==> src/rtl/rom_boot_loader_pkg.sv <==
// Shared types and constants for the Hack boot loader: FSM state encoding,
// default frame start marker and a state-class helper.
package rom_boot_loader_pkg;

   typedef enum logic [3:0] {
      IDLE,
      CNT_HI,
      CNT_LO,
      DATA_HI,
      DATA_LO,
      WRITE,
      CSUM_HI,
      CSUM_LO,
      RUN,
      ERROR
   } state_t;

   localparam logic [7:0] DEFAULT_SYNC_BYTE = 8'h55;

   // States in which the loader is willing to take a byte from the host link.
   function automatic logic is_receiving(state_t s);
      return s inside {IDLE, CNT_HI, CNT_LO, DATA_HI, DATA_LO, CSUM_HI, CSUM_LO};
   endfunction

endpackage : rom_boot_loader_pkg

==> src/rtl/rom_boot_loader_checksum16.sv <==
// 16-bit modular sum of the image words; only built when
// ROM_BOOT_LOADER_CHECKSUM_EN is defined, since only then is it instantiated.
`ifdef ROM_BOOT_LOADER_CHECKSUM_EN
module checksum16 (
   input  logic        clk,
   input  logic        reset,
   input  logic        clear,
   input  logic        add_en,
   input  logic [15:0] word,
   output logic [15:0] sum
);

   always_ff @(posedge clk) begin
      if (reset || clear) begin
         sum <= '0;
      end else if (add_en) begin
         sum <= sum + word;
      end
   end

endmodule : checksum16
`endif

==> src/rtl/rom_boot_loader.sv <==
// Boot loader: receives a framed program image byte-wise, writes it to ROM from
// address 0 and then releases the CPU. Optional checksum: ROM_BOOT_LOADER_CHECKSUM_EN.
module rom_boot_loader
   import rom_boot_loader_pkg::*;
#(
   parameter int         ADDR_W    = 15,
   parameter int         MAX_WORDS = 32768,
   parameter logic [7:0] SYNC_BYTE = DEFAULT_SYNC_BYTE
) (
   input  logic              clk,
   input  logic              reset,
   input  logic [7:0]        rx_data,
   input  logic              rx_valid,
   output logic              rx_ready,
   input  logic              load_req,
   output logic              rom_we,
   output logic [ADDR_W-1:0] rom_addr,
   output logic [15:0]       rom_wdata,
   output logic              cpu_reset,
   output logic              loaded,
   output logic              error
);

`ifdef ROM_BOOT_LOADER_CHECKSUM_EN
   localparam state_t DONE_STATE = CSUM_HI;
`else
   localparam state_t DONE_STATE = RUN;
`endif

   state_t            state_q, state_d;
   logic [7:0]        byte_hi_q, byte_hi_d;
   logic [15:0]       word_count_q, word_count_d;
   logic [15:0]       index_q, index_d;
   logic [15:0]       rx_word;
   logic              accept;

   logic              rx_ready_d, rom_we_d, cpu_reset_d, loaded_d, error_d;
   logic [ADDR_W-1:0] rom_addr_d;
   logic [15:0]       rom_wdata_d;

   assign accept  = rx_valid && rx_ready;
   // The high byte of every two-byte field shares one holding register.
   assign rx_word = {byte_hi_q, rx_data};

`ifdef ROM_BOOT_LOADER_CHECKSUM_EN
   logic [15:0] sum;
   logic        sum_clear;
   logic        sum_add;

   assign sum_clear = !load_req && (state_q == IDLE) && accept && (rx_data == SYNC_BYTE);
   assign sum_add   = !load_req && (state_q == WRITE);

   checksum16 u_checksum (
      .clk    (clk),
      .reset  (reset),
      .clear  (sum_clear),
      .add_en (sum_add),
      .word   (rom_wdata),
      .sum    (sum)
   );
`endif

   // NOTE: every variable written here gets a default first, so no path leaves
   // it unassigned and no latch is inferred.
   always_comb begin
      state_d      = state_q;
      byte_hi_d    = byte_hi_q;
      word_count_d = word_count_q;
      index_d      = index_q;
      rom_addr_d   = rom_addr;
      rom_wdata_d  = rom_wdata;

      if (load_req) begin
         state_d = IDLE;
         index_d = '0;
      end else begin
         case (state_q)
            IDLE: begin
               if (accept && (rx_data == SYNC_BYTE)) state_d = CNT_HI;
            end
            CNT_HI: begin
               if (accept) begin
                  byte_hi_d = rx_data;
                  state_d   = CNT_LO;
               end
            end
            CNT_LO: begin
               if (accept) begin
                  word_count_d = rx_word;
                  index_d      = '0;
                  if (rx_word == 16'd0) begin
                     state_d = DONE_STATE;
                  end else if ({16'd0, rx_word} > 32'(MAX_WORDS)) begin
                     state_d = ERROR;
                  end else begin
                     state_d = DATA_HI;
                  end
               end
            end
            DATA_HI: begin
               if (accept) begin
                  byte_hi_d = rx_data;
                  state_d   = DATA_LO;
               end
            end
            DATA_LO: begin
               if (accept) begin
                  rom_wdata_d = rx_word;
                  rom_addr_d  = index_q[ADDR_W-1:0];
                  state_d     = WRITE;
               end
            end
            WRITE: begin
               index_d = index_q + 16'd1;
               if (index_q == word_count_q - 16'd1) begin
                  state_d = DONE_STATE;
               end else begin
                  state_d = DATA_HI;
               end
            end
`ifdef ROM_BOOT_LOADER_CHECKSUM_EN
            CSUM_HI: begin
               if (accept) begin
                  byte_hi_d = rx_data;
                  state_d   = CSUM_LO;
               end
            end
            CSUM_LO: begin
               if (accept) state_d = (rx_word == sum) ? RUN : ERROR;
            end
`endif
            RUN:     state_d = RUN;
            ERROR:   state_d = ERROR;
            default: state_d = IDLE;
         endcase
      end

      // Outputs are a decode of the next state so that they register in step with it.
      rx_ready_d  = is_receiving(state_d);
      rom_we_d    = (state_d == WRITE);
      cpu_reset_d = (state_d != RUN);
      loaded_d    = (state_d == RUN);
      error_d     = (state_d == ERROR);
   end

   // NOTE: sequential state uses non-blocking assignments so every register
   // samples pre-edge values regardless of statement order.
   always_ff @(posedge clk) begin
      if (reset) begin
         state_q      <= IDLE;
         byte_hi_q    <= '0;
         word_count_q <= '0;
         index_q      <= '0;
         rx_ready     <= 1'b1;
         rom_we       <= 1'b0;
         rom_addr     <= '0;
         rom_wdata    <= '0;
         cpu_reset    <= 1'b1;
         loaded       <= 1'b0;
         error        <= 1'b0;
      end else begin
         state_q      <= state_d;
         byte_hi_q    <= byte_hi_d;
         word_count_q <= word_count_d;
         index_q      <= index_d;
         rx_ready     <= rx_ready_d;
         rom_we       <= rom_we_d;
         rom_addr     <= rom_addr_d;
         rom_wdata    <= rom_wdata_d;
         cpu_reset    <= cpu_reset_d;
         loaded       <= loaded_d;
         error        <= error_d;
      end
   end

endmodule : rom_boot_loader

==> config.mk <==
export PLATFORM = ihp-sg13g2
export DESIGN_NAME = rom_boot_loader
export DESIGN_NICKNAME = d
export VERILOG_FILES = /design/src/rtl/rom_boot_loader_pkg.sv /design/src/rtl/rom_boot_loader_checksum16.sv /design/src/rtl/rom_boot_loader.sv
export SDC_FILE = /design/constraint.sdc
export NUM_CORES = 1
export LEC_CHECK = 0
export BUFFER_PORTS_ARGS = -buffer_cell sg13g2_buf_2
export CAP_MARGIN = 15
export CORE_MARGIN = 20
export CORE_UTILIZATION = 60
export DETAILED_ROUTE_END_ITERATION = 8
export MAX_ROUTING_LAYER = Metal4
export PLACE_DENSITY = 0.83
export SLEW_MARGIN = 20
export SYNTH_ARGS = -nofsm -noshare
export SYNTH_HDL_FRONTEND = slang
export SYNTH_HIERARCHICAL = 1
export SYNTH_SLANG_ARGS = --single-unit
export TNS_END_PERCENT = 5
==> constraint.sdc <==
create_clock -name clk -period 2.15 [get_ports clk]
set_clock_uncertainty 0.1 [all_clocks]
set_input_delay 0.43 -clock clk [delete_from_list [all_inputs] [get_ports clk]]
set_output_delay 0.43 -clock clk [all_outputs]
set_load 0.01 [all_outputs]
* Word-level counts from Yosys, hierarchy flattened
Cells that the tools add are included.
** Operators by class
- $add $sub $neg :: 2
- Muxes and demuxes :: 12
- Reductions and logical operators :: 13
- Magnitude comparators :: 1
- Equality and inequality tests :: 20
- Bitwise gates (word level) :: 1
** Operators by type and width (number)
- two-way mux 4 bit :: 9
- one-hot mux 16 bit (2 select lines) :: 1
- one-hot mux 4 bit (8 select lines) :: 1
- == test 4 x 3 -> 1 bit (second input constant) :: 6
- adder 16 x 1 -> 16 bit (second input constant) :: 1
- == test 16 bit :: 1
- == test 4 x 2 -> 1 bit (second input constant) :: 4
- == test 4 bit (second input constant) :: 4
- greater-than comparator 16 bit (second input constant) :: 1
- zero test 16 bit :: 1
- two-way mux 16 bit :: 1
- subtractor 16 x 1 -> 16 bit (second input constant) :: 1
- AND reduction 3 bit :: 3
- == test 4 x 1 -> 1 bit (second input constant) :: 2
- == test 8 x 7 -> 1 bit (second input constant) :: 1
- zero test 4 bit :: 2
- nonzero test 7 bit :: 1
- != test 4 bit (second input constant) :: 1
- OR reduction 2 bit :: 2
- logical AND 1 bit :: 2
- != test 2 bit (second input constant) :: 1
- AND reduction 2 bit :: 1
- nonzero test 2 bit :: 1
- NOT 1 bit :: 1
** Storage, ports and cells
- Word-level logic and storage cells :: 60
- Output and inout bits :: 36
- Bits of input ports :: 12
- Bits in registers :: 80

* Longest topological paths before layout
Gate-level depths: netlist of run 1.
- Depth in word-level cells :: 8
- Mapped depth :: 11

* Worst setup path after synthesis of run 1
OpenSTA, ideal clock, no wires.
- Kind :: input-to-reg
- Start point :: input rx_data[1]
- End point :: register rom_addr[0]
- Library setup time :: 118 ps
- Arrival :: 1690 ps
- Setup slack :: 242 ps
- Buffers on the path :: 2
- Stages :: 9
- Cell sequence :: nor4_2 > nand4_1 > or3_1 > a221oi_1 > nor2b_1 > a21oi_2 > buf_8 > buf_16 > mux2_1
** RTL lines
- start, declared :: line rom_boot_loader.sv:12 : input logic [7:0] rx_data,
- end signal, assigned :: line rom_boot_loader.sv:168 : rom_addr <= rom_addr_d;
- end, declared :: line rom_boot_loader.sv:17 : output logic [ADDR_W-1:0] rom_addr,

* Final worst setup path of run 1
- Start point :: register index_q[2]
- End point :: register index_q[15]
** Between the ends
- Cells in the longest elaborated chain, start to end :: 2
** Ends and longest elaborated chain
- start, declared :: line rom_boot_loader.sv:33 : logic [15:0] index_q, index_d;
- start signal, assigned :: line rom_boot_loader.sv:165 : index_q <= index_d;
- adder 16 x 1 -> 16 bit :: line rom_boot_loader.sv:114 : index_d = index_q + 16'd1;
- one-hot mux 16 bit (2 select lines) :: line rom_boot_loader.sv:77 : case (state_q)
Every way passes these cells.
A chain may end at the register's enable or synchronous reset.

==> metrics, run 1 <==
DR WL Metal4 489 um; DRT antenna net count 0; Fin. Hold Viols 0; grt total ovfl 0; fillers 630; synthesized cell area 8440 um2; cell area power density 313 nW/um2; CP max FO 8; antenna diode count 0; CTS tree done; Slew @ Worst Pin 512 ps; minimum clock period 1890 ps; Metal2 WL 8.11 mm; Synth Warn # 3; CP Cell Sequence nand4_1 -> or4_1 -> nor4_2 -> and4_1 -> nand4_1 -> or2_1 -> a21oi_1; share of cells above drive strength 1 12.9%; Setup TNS 0 ps; wire length of the first global-routing pass 23.8 mm; Root Buffer buf_4; Fmax achieved 530 MHz; starting density of the core 63.0%; full die area 25200 um2; slowest CP cell dfrbpq_1; Sink Count 80; worst hold slack 208 ps; cts hold-fix bufs 0; port buffer count 47; worst rel slew slack 79.6%; maximum vdd drop 0.00587 V; complex-gate fraction of the synthesized area 7.15%; max-slew violations 0; max-cap violation count 0; core area 13400 um2; Worst-Skew Late Latency 330 ps; worst-case clock buffer depth 2; largest net degree at the start of global routing 17; largest family of logic cells by synthesized area simple AND/OR/NAND/NOR gates; simple logic cell fraction of the synthesized area 27.1%; commonest non-fill, non-tap cells in the layout 80 x dfrbpq_1, 80 x tiehi, 65 x nand2_1, 63 x nor2b_1, 51 x buf_2; number of global-route vias before repair 3746; Vias/cell 5.72; Hold Path Class input pin to register; width of the die 159 um; Final Util 71.8%; top cells by area, synth dfrbpq_1 46%, mux2_1 8.2%, nor2b_1 6.8%; via count 3683; fin nets 658; Required @ worst endpoint 2250 ps; startpoint types register; xor and xnor area share after synthesis 2.92%; Rows 30; htree depth 4; Total GRT Usage 11.2%; Worst-path clk slew 40 ps; Worst Slack Setup Final 263 ps; Leak 282 nW; synthesis-to-layout area growth 13.9%; fin cells 644; hpwl dp 11.6 mm; post_cts resized 0; CP Capture Type register; Die H 159 um; routed wl Metal3 6.16 mm; setup bufs post-CTS 0; Synth Register Bits 80; fin crit share 87.8%; Syn Area/Cell 16.6 um2; placed cell count 627; critical path class register to register; Avg WL per Cell 22.9 um; Post-Syn Instances 508; sequential area share after synthesis 46.4%; Max stage delay on crit path 280 ps; outcome complete, but fails checks; I/O pin cnt 48; Yosys top cell area share 46.4%; pre-CTS setup slack 18.1 ps; library cells used by synthesis 38; RSZ-0062 raised after global routing no; WL final 14.8 mm; # DRC 0; worst path arrival time 1990 ps; Most Frequent Cell on Critical Path nand4_1; top_reg_cell synth dfrbpq_1; multiplexer share of the synthesized area 9.33%; initial antenna violation count 0; Final setup viols 0; tap cell count 0; initial DRC count 223; gpl congestion 0.620; CTS Buf Count 17; violated checks fanout limit; max-fanout violation count 1; largest area contributor in the netlist dfrbpq_1; DR pass1 iterations 4
-- worst max-delay path: cells and delay by family, from the launching register on --
family / cells / cell delay [ps]
AO/OA/AOI/OAI: 1 / 80
flip-flops: 1 / 280
AND/OR/NAND/NOR: 6 / 1290
-- sequential cells by signal (all words and copies together), names as in the netlist --
signal / cells
index_q: 16
rom_wdata: 16
word_count_q: 16
rom_addr: 15
byte_hi_q: 8
state_q: 4
cpu_reset: 1
error: 1
loaded: 1
rom_we: 1
rx_ready: 1
-- layout make-up --
type | count | area [um2] | area share, %
inverter | 13 | 72.6 | 0.755
multi-input combinational | 371 | 3930 | 40.8
timing repair buffer | 83 | 728 | 7.56
clock buffer | 17 | 392 | 4.07
sequential | 80 | 3920 | 40.7
tie | 80 | 581 | 6.04
-- per-stage QoR --
step           total power [mW]  instance area (um2)
2_1_floorplan              2.07                 9020
3_3_place_gp               2.09                 9230
3_5_place_dp               2.09                 9230
4_1_cts                    3.02                 9620
5_1_grt                    3.09                 9620
6_report                   3.01                 9620
-- cell families (layout without fill, tap and decap cells) --
logic type | Yosys count | count (layout)
compound gates | 63 | 63
xor+xnor | 17 | 17
buf+inv | 56 | 113
flops | 80 | 80
mux | 42 | 42
other cells | 1 | 80
simple gates | 249 | 249
-- path summary, 6_finish.rpt --
check,from,to,cells past startpoint,slack (ps)
worst min register to register,word_count_q[15]$_SDFFE_PP0P_,word_count_q[15]$_SDFFE_PP0P_,2,210
worst max-delay path,index_q[2]$_SDFFE_PP0P_,index_q[15]$_SDFFE_PP0P_,7,260
worst min-delay path,rx_data[1],word_count_q[1]$_SDFFE_PP0P_,3,210
worst max register to register,index_q[2]$_SDFFE_PP0P_,index_q[15]$_SDFFE_PP0P_,7,260
-- cell usage after synthesis, types with 4 or more instances --
master and n:
and3_1 6, nor2b_1 63, nand3b_1 10, nand4_1 4
buf_2 7, nand2_1 65, nor4_1 5, buf_4 4
or3_1 7, dfrbpq_1 80, buf_1 26, nor2_1 30
o21ai_1 12, xnor2_1 10, and2_1 4, a21oi_1 41
nand3_1 16, a22oi_1 6, mux2_1 38, xor2_1 7
or2_1 7, nand2b_1 6, nor4_2 4, inv_1 12
nor3_1 13
-- report_power, final --
part | switching, mW | internal (mW) | total, mW
sequential | 0.0000456 | 2.01 | 2.01
combinational | 0.0505 | 0.0171 | 0.0677
clock | 0.376 | 0.560 | 0.936
total | 0.426 | 2.58 | 3.01
-- routing by layer --
metal	track usage (%)	part of all wire [%]
Metal5	-	0
Metal3	12.1	42
Metal2	21.3	55
Metal4	0.0715	3.3
(Power assumes the default switching activity.)
==> run 2, diff against run 1 <==
RECOVER_POWER = 25   (was not set)
==> metrics, run 2 (synthesis results as in run 1) <==
full die area 25200 um2 (unchanged); Worst Slack Setup Final 277 ps (was 263 ps); initial DRC count 251 (was 223); Final Util 71.4% (was 71.8%); wire length of the first global-routing pass 23.8 mm (unchanged); Slew @ Worst Pin 507 ps (was 512 ps); Rows 30 (unchanged); grt total ovfl 0 (unchanged); critical path startpoint byte_hi_q[6]$_SDFFE_PP0P_ (was index_q[2]$_SDFFE_PP0P_); pre-CTS setup slack 18.1 ps (unchanged); worst rel slew slack 79.8% (was 79.6%); Root Buffer buf_4 (unchanged); Vias/cell 5.71 (was 5.72); setup bufs post-CTS 0 (unchanged); fin nets 658 (unchanged); Final setup viols 0 (unchanged); Fmax achieved 534 MHz (was 530 MHz); WL final 14.7 mm (was 14.8 mm); initial antenna violation count 0 (unchanged); CTS tree done (unchanged); max-slew violations 0 (unchanged); Max stage delay on crit path 240 ps (was 280 ps); max-fanout violation count 1 (unchanged); commonest non-fill, non-tap cells in the layout 80 x dfrbpq_1, 80 x tiehi, 65 x nand2_1, 63 x nor2b_1, 58 x buf_1 (was 80 x dfrbpq_1, 80 x tiehi, 65 x nand2_1, 63 x nor2b_1, 51 x buf_2); max-cap violation count 0 (unchanged); I/O pin cnt 48 (unchanged); antenna diode count 0 (unchanged); worst path arrival time 1980 ps (was 1990 ps); outcome complete, but fails checks (unchanged); CP max FO 8 (unchanged); RSZ-0062 raised after global routing no (unchanged); hpwl dp 11.6 mm (unchanged); Fin. Hold Viols 0 (unchanged); worst hold slack 210 ps (was 208 ps); fin crit share 87.1% (was 87.8%); Die H 159 um (unchanged); share of cells above drive strength 1 8.54% (was 12.9%); gpl congestion 0.620 (unchanged); Hold Path Class input pin to register (unchanged); fillers 639 (was 630); via count 3680 (was 3683); width of the die 159 um (unchanged); synthesis-to-layout area growth 13.3% (was 13.9%); critical path class register to register (unchanged); number of global-route vias before repair 3746 (unchanged); worst-case clock buffer depth 2 (unchanged); minimum clock period 1870 ps (was 1890 ps); Avg WL per Cell 22.9 um (about the same); Worst-path clk slew 40 ps (about the same); violated checks fanout limit (unchanged); Worst-Skew Late Latency 330 ps (about the same); largest net degree at the start of global routing 17 (unchanged); CP Capture Type register (unchanged); cell area power density 315 nW/um2 (was 313 nW/um2); Setup TNS 0 ps (unchanged); Worst Min Path Start rx_data[1] (unchanged); fin cells 644 (unchanged); port buffer count 47 (unchanged); Buf+Inv Stages, Crit Path 2 (was 0); DRT antenna net count 0 (unchanged); CP Cell Sequence nor4_2 -> nand4_1 -> or3_1 -> a221oi_1 -> nor2b_1 -> a21oi_2 -> buf_2 -> buf_8 -> mux2_1 (was nand4_1 -> or4_1 -> nor4_2 -> and4_1 -> nand4_1 -> or2_1 -> a21oi_1); maximum vdd drop 0.00592 V (was 0.00587 V); tap cell count 0 (unchanged); # DRC 0 (unchanged); post_cts resized 0 (unchanged); Required @ worst endpoint 2260 ps (was 2250 ps); CTS Buf Count 17 (unchanged); Sink Count 80 (unchanged); Leak 282 nW (about the same); largest registers index_q: 16 flops, rom_wdata: 16 flops, word_count_q: 16 flops (unchanged); Top delay family on crit path simple AND/OR/NAND/NOR gates (unchanged); DR pass1 iterations 5 (was 4); FF-to-FF Start byte_hi_q[6]$_SDFFE_PP0P_ (was index_q[2]$_SDFFE_PP0P_); htree depth 4 (unchanged); starting density of the core 63.0% (unchanged); Total GRT Usage 11.2% (unchanged); placed cell count 627 (unchanged); startpoint types register (unchanged); cts hold-fix bufs 0 (unchanged); slowest CP cell dfrbpq_1 (unchanged); core area 13400 um2 (unchanged)
==> run 2: area by class of cell <==
class | count | area [um2] | share of cell area (%)
inverter | 13 | 72.6 | 0.759
tie | 80 | 581 | 6.07
timing repair buffer | 83 | 677 | 7.07
multi-input combinational | 371 | 3930 | 41.0
sequential | 80 | 3920 | 41.0
clock buffer | 17 | 392 | 4.10
==> run 2: metrics by stage <==
stage	instance area (um2)	power [mW]
after global routing	9570	3.09
after detailed placement	9230	2.09
after global placement	9230	2.09
after CTS	9620	3.02
after floorplan	9020	2.07
final	9570	3.01
==> run 2: per-layer routing <==
metal   share of wire, %  vias up  routed length [um]  global-route usage, %
Metal5                 0        -                   0                      -
Metal1                 -     1966                   -                      -
Metal3                42      114                6180                   12.1
Metal2                54     1600                7980                   21.3
Metal4               3.8        0                 561                 0.0715
==> run 2: worst register-to-register path: stages, from the launching register on <==
cell and delay [ps]:
dfrbpq_1 240, nor4_2 160, nand4_1 220, or3_1 190, a221oi_1 180, nor2b_1 160, a21oi_2 90, buf_2 150
buf_8 120, mux2_1 130
==> run 2: worst paths after layout <==
| kind | endpoint | slack (ps) | cells past startpoint |
|---|---|---|---|
| hold reg to reg | word_count_q[15]$_SDFFE_PP0P_ | 210 | 2 |
| hold / removal | word_count_q[1]$_SDFFE_PP0P_ | 210 | 3 |
| setup reg to reg | rom_wdata[5]$_SDFFE_PP0P_ | 280 | 9 |
| setup / recovery | rom_wdata[5]$_SDFFE_PP0P_ | 280 | 9 |
==> run 2: report_power, final <==
group | internal [mW] | total [mW] | switching (mW)
clock | 0.560 | 0.936 | 0.376
combinational | 0.0171 | 0.0674 | 0.0502
sequential | 2.01 | 2.01 | 0.0000455
==> run 3, diff against run 2 <==
CORE_UTILIZATION = 25   (was 60)
PLACE_DENSITY = not set   (was 0.83)
==> metrics, run 3 (synthesis results as in run 1) <==
outcome complete, but fails checks (unchanged); violated checks fanout limit (unchanged); CP Capture Type register (unchanged); Root Buffer buf_8 (was buf_4); worst-case clock buffer depth 2 (unchanged); Worst Slack Setup Final 266 ps (was 277 ps); CTS Buf Count 17 (unchanged); fin crit share 87.6% (was 87.1%); # DRC 0 (unchanged); top sig layer Metal4 (unchanged); Fmax achieved 531 MHz (was 534 MHz); Design Area, Final 9990 um2 (was 9570 um2); minimum clock period 1880 ps (was 1870 ps); Rows 47 (was 30); initial DRC count 176 (was 251); Metal2 WL 8.14 mm (was 7.98 mm); CP max FO 8 (unchanged); worst path arrival time 1940 ps (was 1980 ps); startpoint types register (unchanged); Die H 224 um (was 159 um); max-cap violation count 0 (unchanged); setup bufs post-CTS 0 (unchanged); hpwl dp 12.4 mm (was 11.6 mm); pre-CTS setup slack 89.4 ps (was 18.1 ps); number of global-route vias before repair 3833 (was 3746); I/O pin cnt 48 (unchanged); Worst-path clk slew 30 ps (was 40 ps); largest net degree at the start of global routing 17 (unchanged); max-slew violations 0 (unchanged); max-fanout violation count 1 (unchanged); port buffer count 47 (unchanged); Total GRT Usage 6.01% (was 11.2%); wire length of the first global-routing pass 25.0 mm (was 23.8 mm); Placed Area 9290 um2 (was 9230 um2); total power 3.66 mW (was 3.01 mW); DRT antenna net count 0 (unchanged); Leak 1450 nW (was 282 nW); DR WL Metal4 188 um (was 561 um); htree depth 4 (unchanged); largest registers index_q: 16 flops, rom_wdata: 16 flops, word_count_q: 16 flops (unchanged); post_cts resized 0 (unchanged); fin nets 662 (was 658); maximum vdd drop 0.00864 V (was 0.00592 V); via count 3634 (was 3680); worst hold slack 215 ps (was 210 ps); Sink Count 80 (unchanged); reg-to-reg setup timing slack 270 ps (was 280 ps); critical path class register to register (unchanged); fillers 2183 (was 639); Setup TNS 0 ps (unchanged); WL final 15.6 mm (was 14.7 mm); full die area 50100 um2 (was 25200 um2); Avg WL per Cell 24.1 um (was 22.9 um); DR pass1 iterations 4 (was 5); worst rel slew slack 77.6% (was 79.8%); Worst-Skew Late Latency 300 ps (was 330 ps); routed wl Metal3 7.27 mm (was 6.18 mm); antenna diode count 0 (unchanged); gpl congestion 0.611 (was 0.620); core area 32600 um2 (was 13400 um2); grt total ovfl 0 (unchanged); share of cells above drive strength 1 8.80% (was 8.54%); Final setup viols 0 (unchanged); width of the die 224 um (was 159 um); cell area power density 366 nW/um2 (was 315 nW/um2); Required @ worst endpoint 2210 ps (was 2260 ps); initial antenna violation count 0 (unchanged); commonest non-fill, non-tap cells in the layout 80 x dfrbpq_1, 80 x tiehi, 65 x nand2_1, 63 x nor2b_1, 60 x buf_1 (was 80 x dfrbpq_1, 80 x tiehi, 65 x nand2_1, 63 x nor2b_1, 58 x buf_1); Fin. Hold Viols 0 (unchanged); starting density of the core 25.9% (was 63.0%); Hold Path Class register to register (was input pin to register); Vias/cell 5.61 (was 5.71); Slew @ Worst Pin 563 ps (was 507 ps); cts hold-fix bufs 0 (unchanged); CTS tree done (unchanged); tap cell count 0 (unchanged); RSZ-0062 raised after global routing no (unchanged); synthesis-to-layout area growth 18.3% (was 13.3%)
run 3: changes by cell type in the layout (fill, tap and decap cells not counted), sizes merged:
cell	delta
buf	+4
run 3: power breakdown:
part | total, mW | switching, mW | internal, mW
combinational | 0.0663 | 0.0489 | 0.0173
clock | 1.58 | 0.469 | 1.11
sequential | 2.01 | 0.0000470 | 2.01
run 3: final cells by class:
class | instances | area [um2] | area share (%)
Inverter | 13 | 72.6 | 0.726
Sequential cell | 80 | 3920 | 39.2
Tie cell | 80 | 581 | 5.81
Timing Repair Buffer | 87 | 742 | 7.43
Clock buffer | 17 | 749 | 7.50
Multi-Input combinational cell | 371 | 3930 | 39.3
run 3: worst max-delay path, cell delays in order, from the launching register on:
cell and delay, ps:
dfrbpq_1 270, nand2b_1 210, or4_1 300, nor4_2 210, and4_1 280, nand4_1 160, or2_1 130, a21oi_1 70
run 3: path summary, 6_finish.rpt:
check | from | endpoint | depth (start not counted)
worst max register to register | state_q[0]$_SDFF_PP0_ | index_q[15]$_SDFFE_PP0P_ | 7
worst max-delay path | state_q[0]$_SDFF_PP0_ | index_q[15]$_SDFFE_PP0P_ | 7
worst min-delay path | word_count_q[15]$_SDFFE_PP0P_ | word_count_q[15]$_SDFFE_PP0P_ | 2
worst min register to register | word_count_q[15]$_SDFFE_PP0P_ | word_count_q[15]$_SDFFE_PP0P_ | 2
run 3: layer usage:
| layer | up-vias | GRT usage [%] |
|---|---|---|
| Metal2 | 1604 | 10.3 |
| Metal5 | - | - |
| Metal4 | 0 | 0.00871 |
| Metal3 | 50 | 7.34 |
| Metal1 | 1980 | - |
run 3: metrics by stage:
stage / std cells / util [%]
floorplan: 587 / -
CTS: 648 / 30.8
global route: 648 / 30.7
detailed placement: 631 / 28.5
global placement: 631 / 28.5
finish: 648 / 30.7
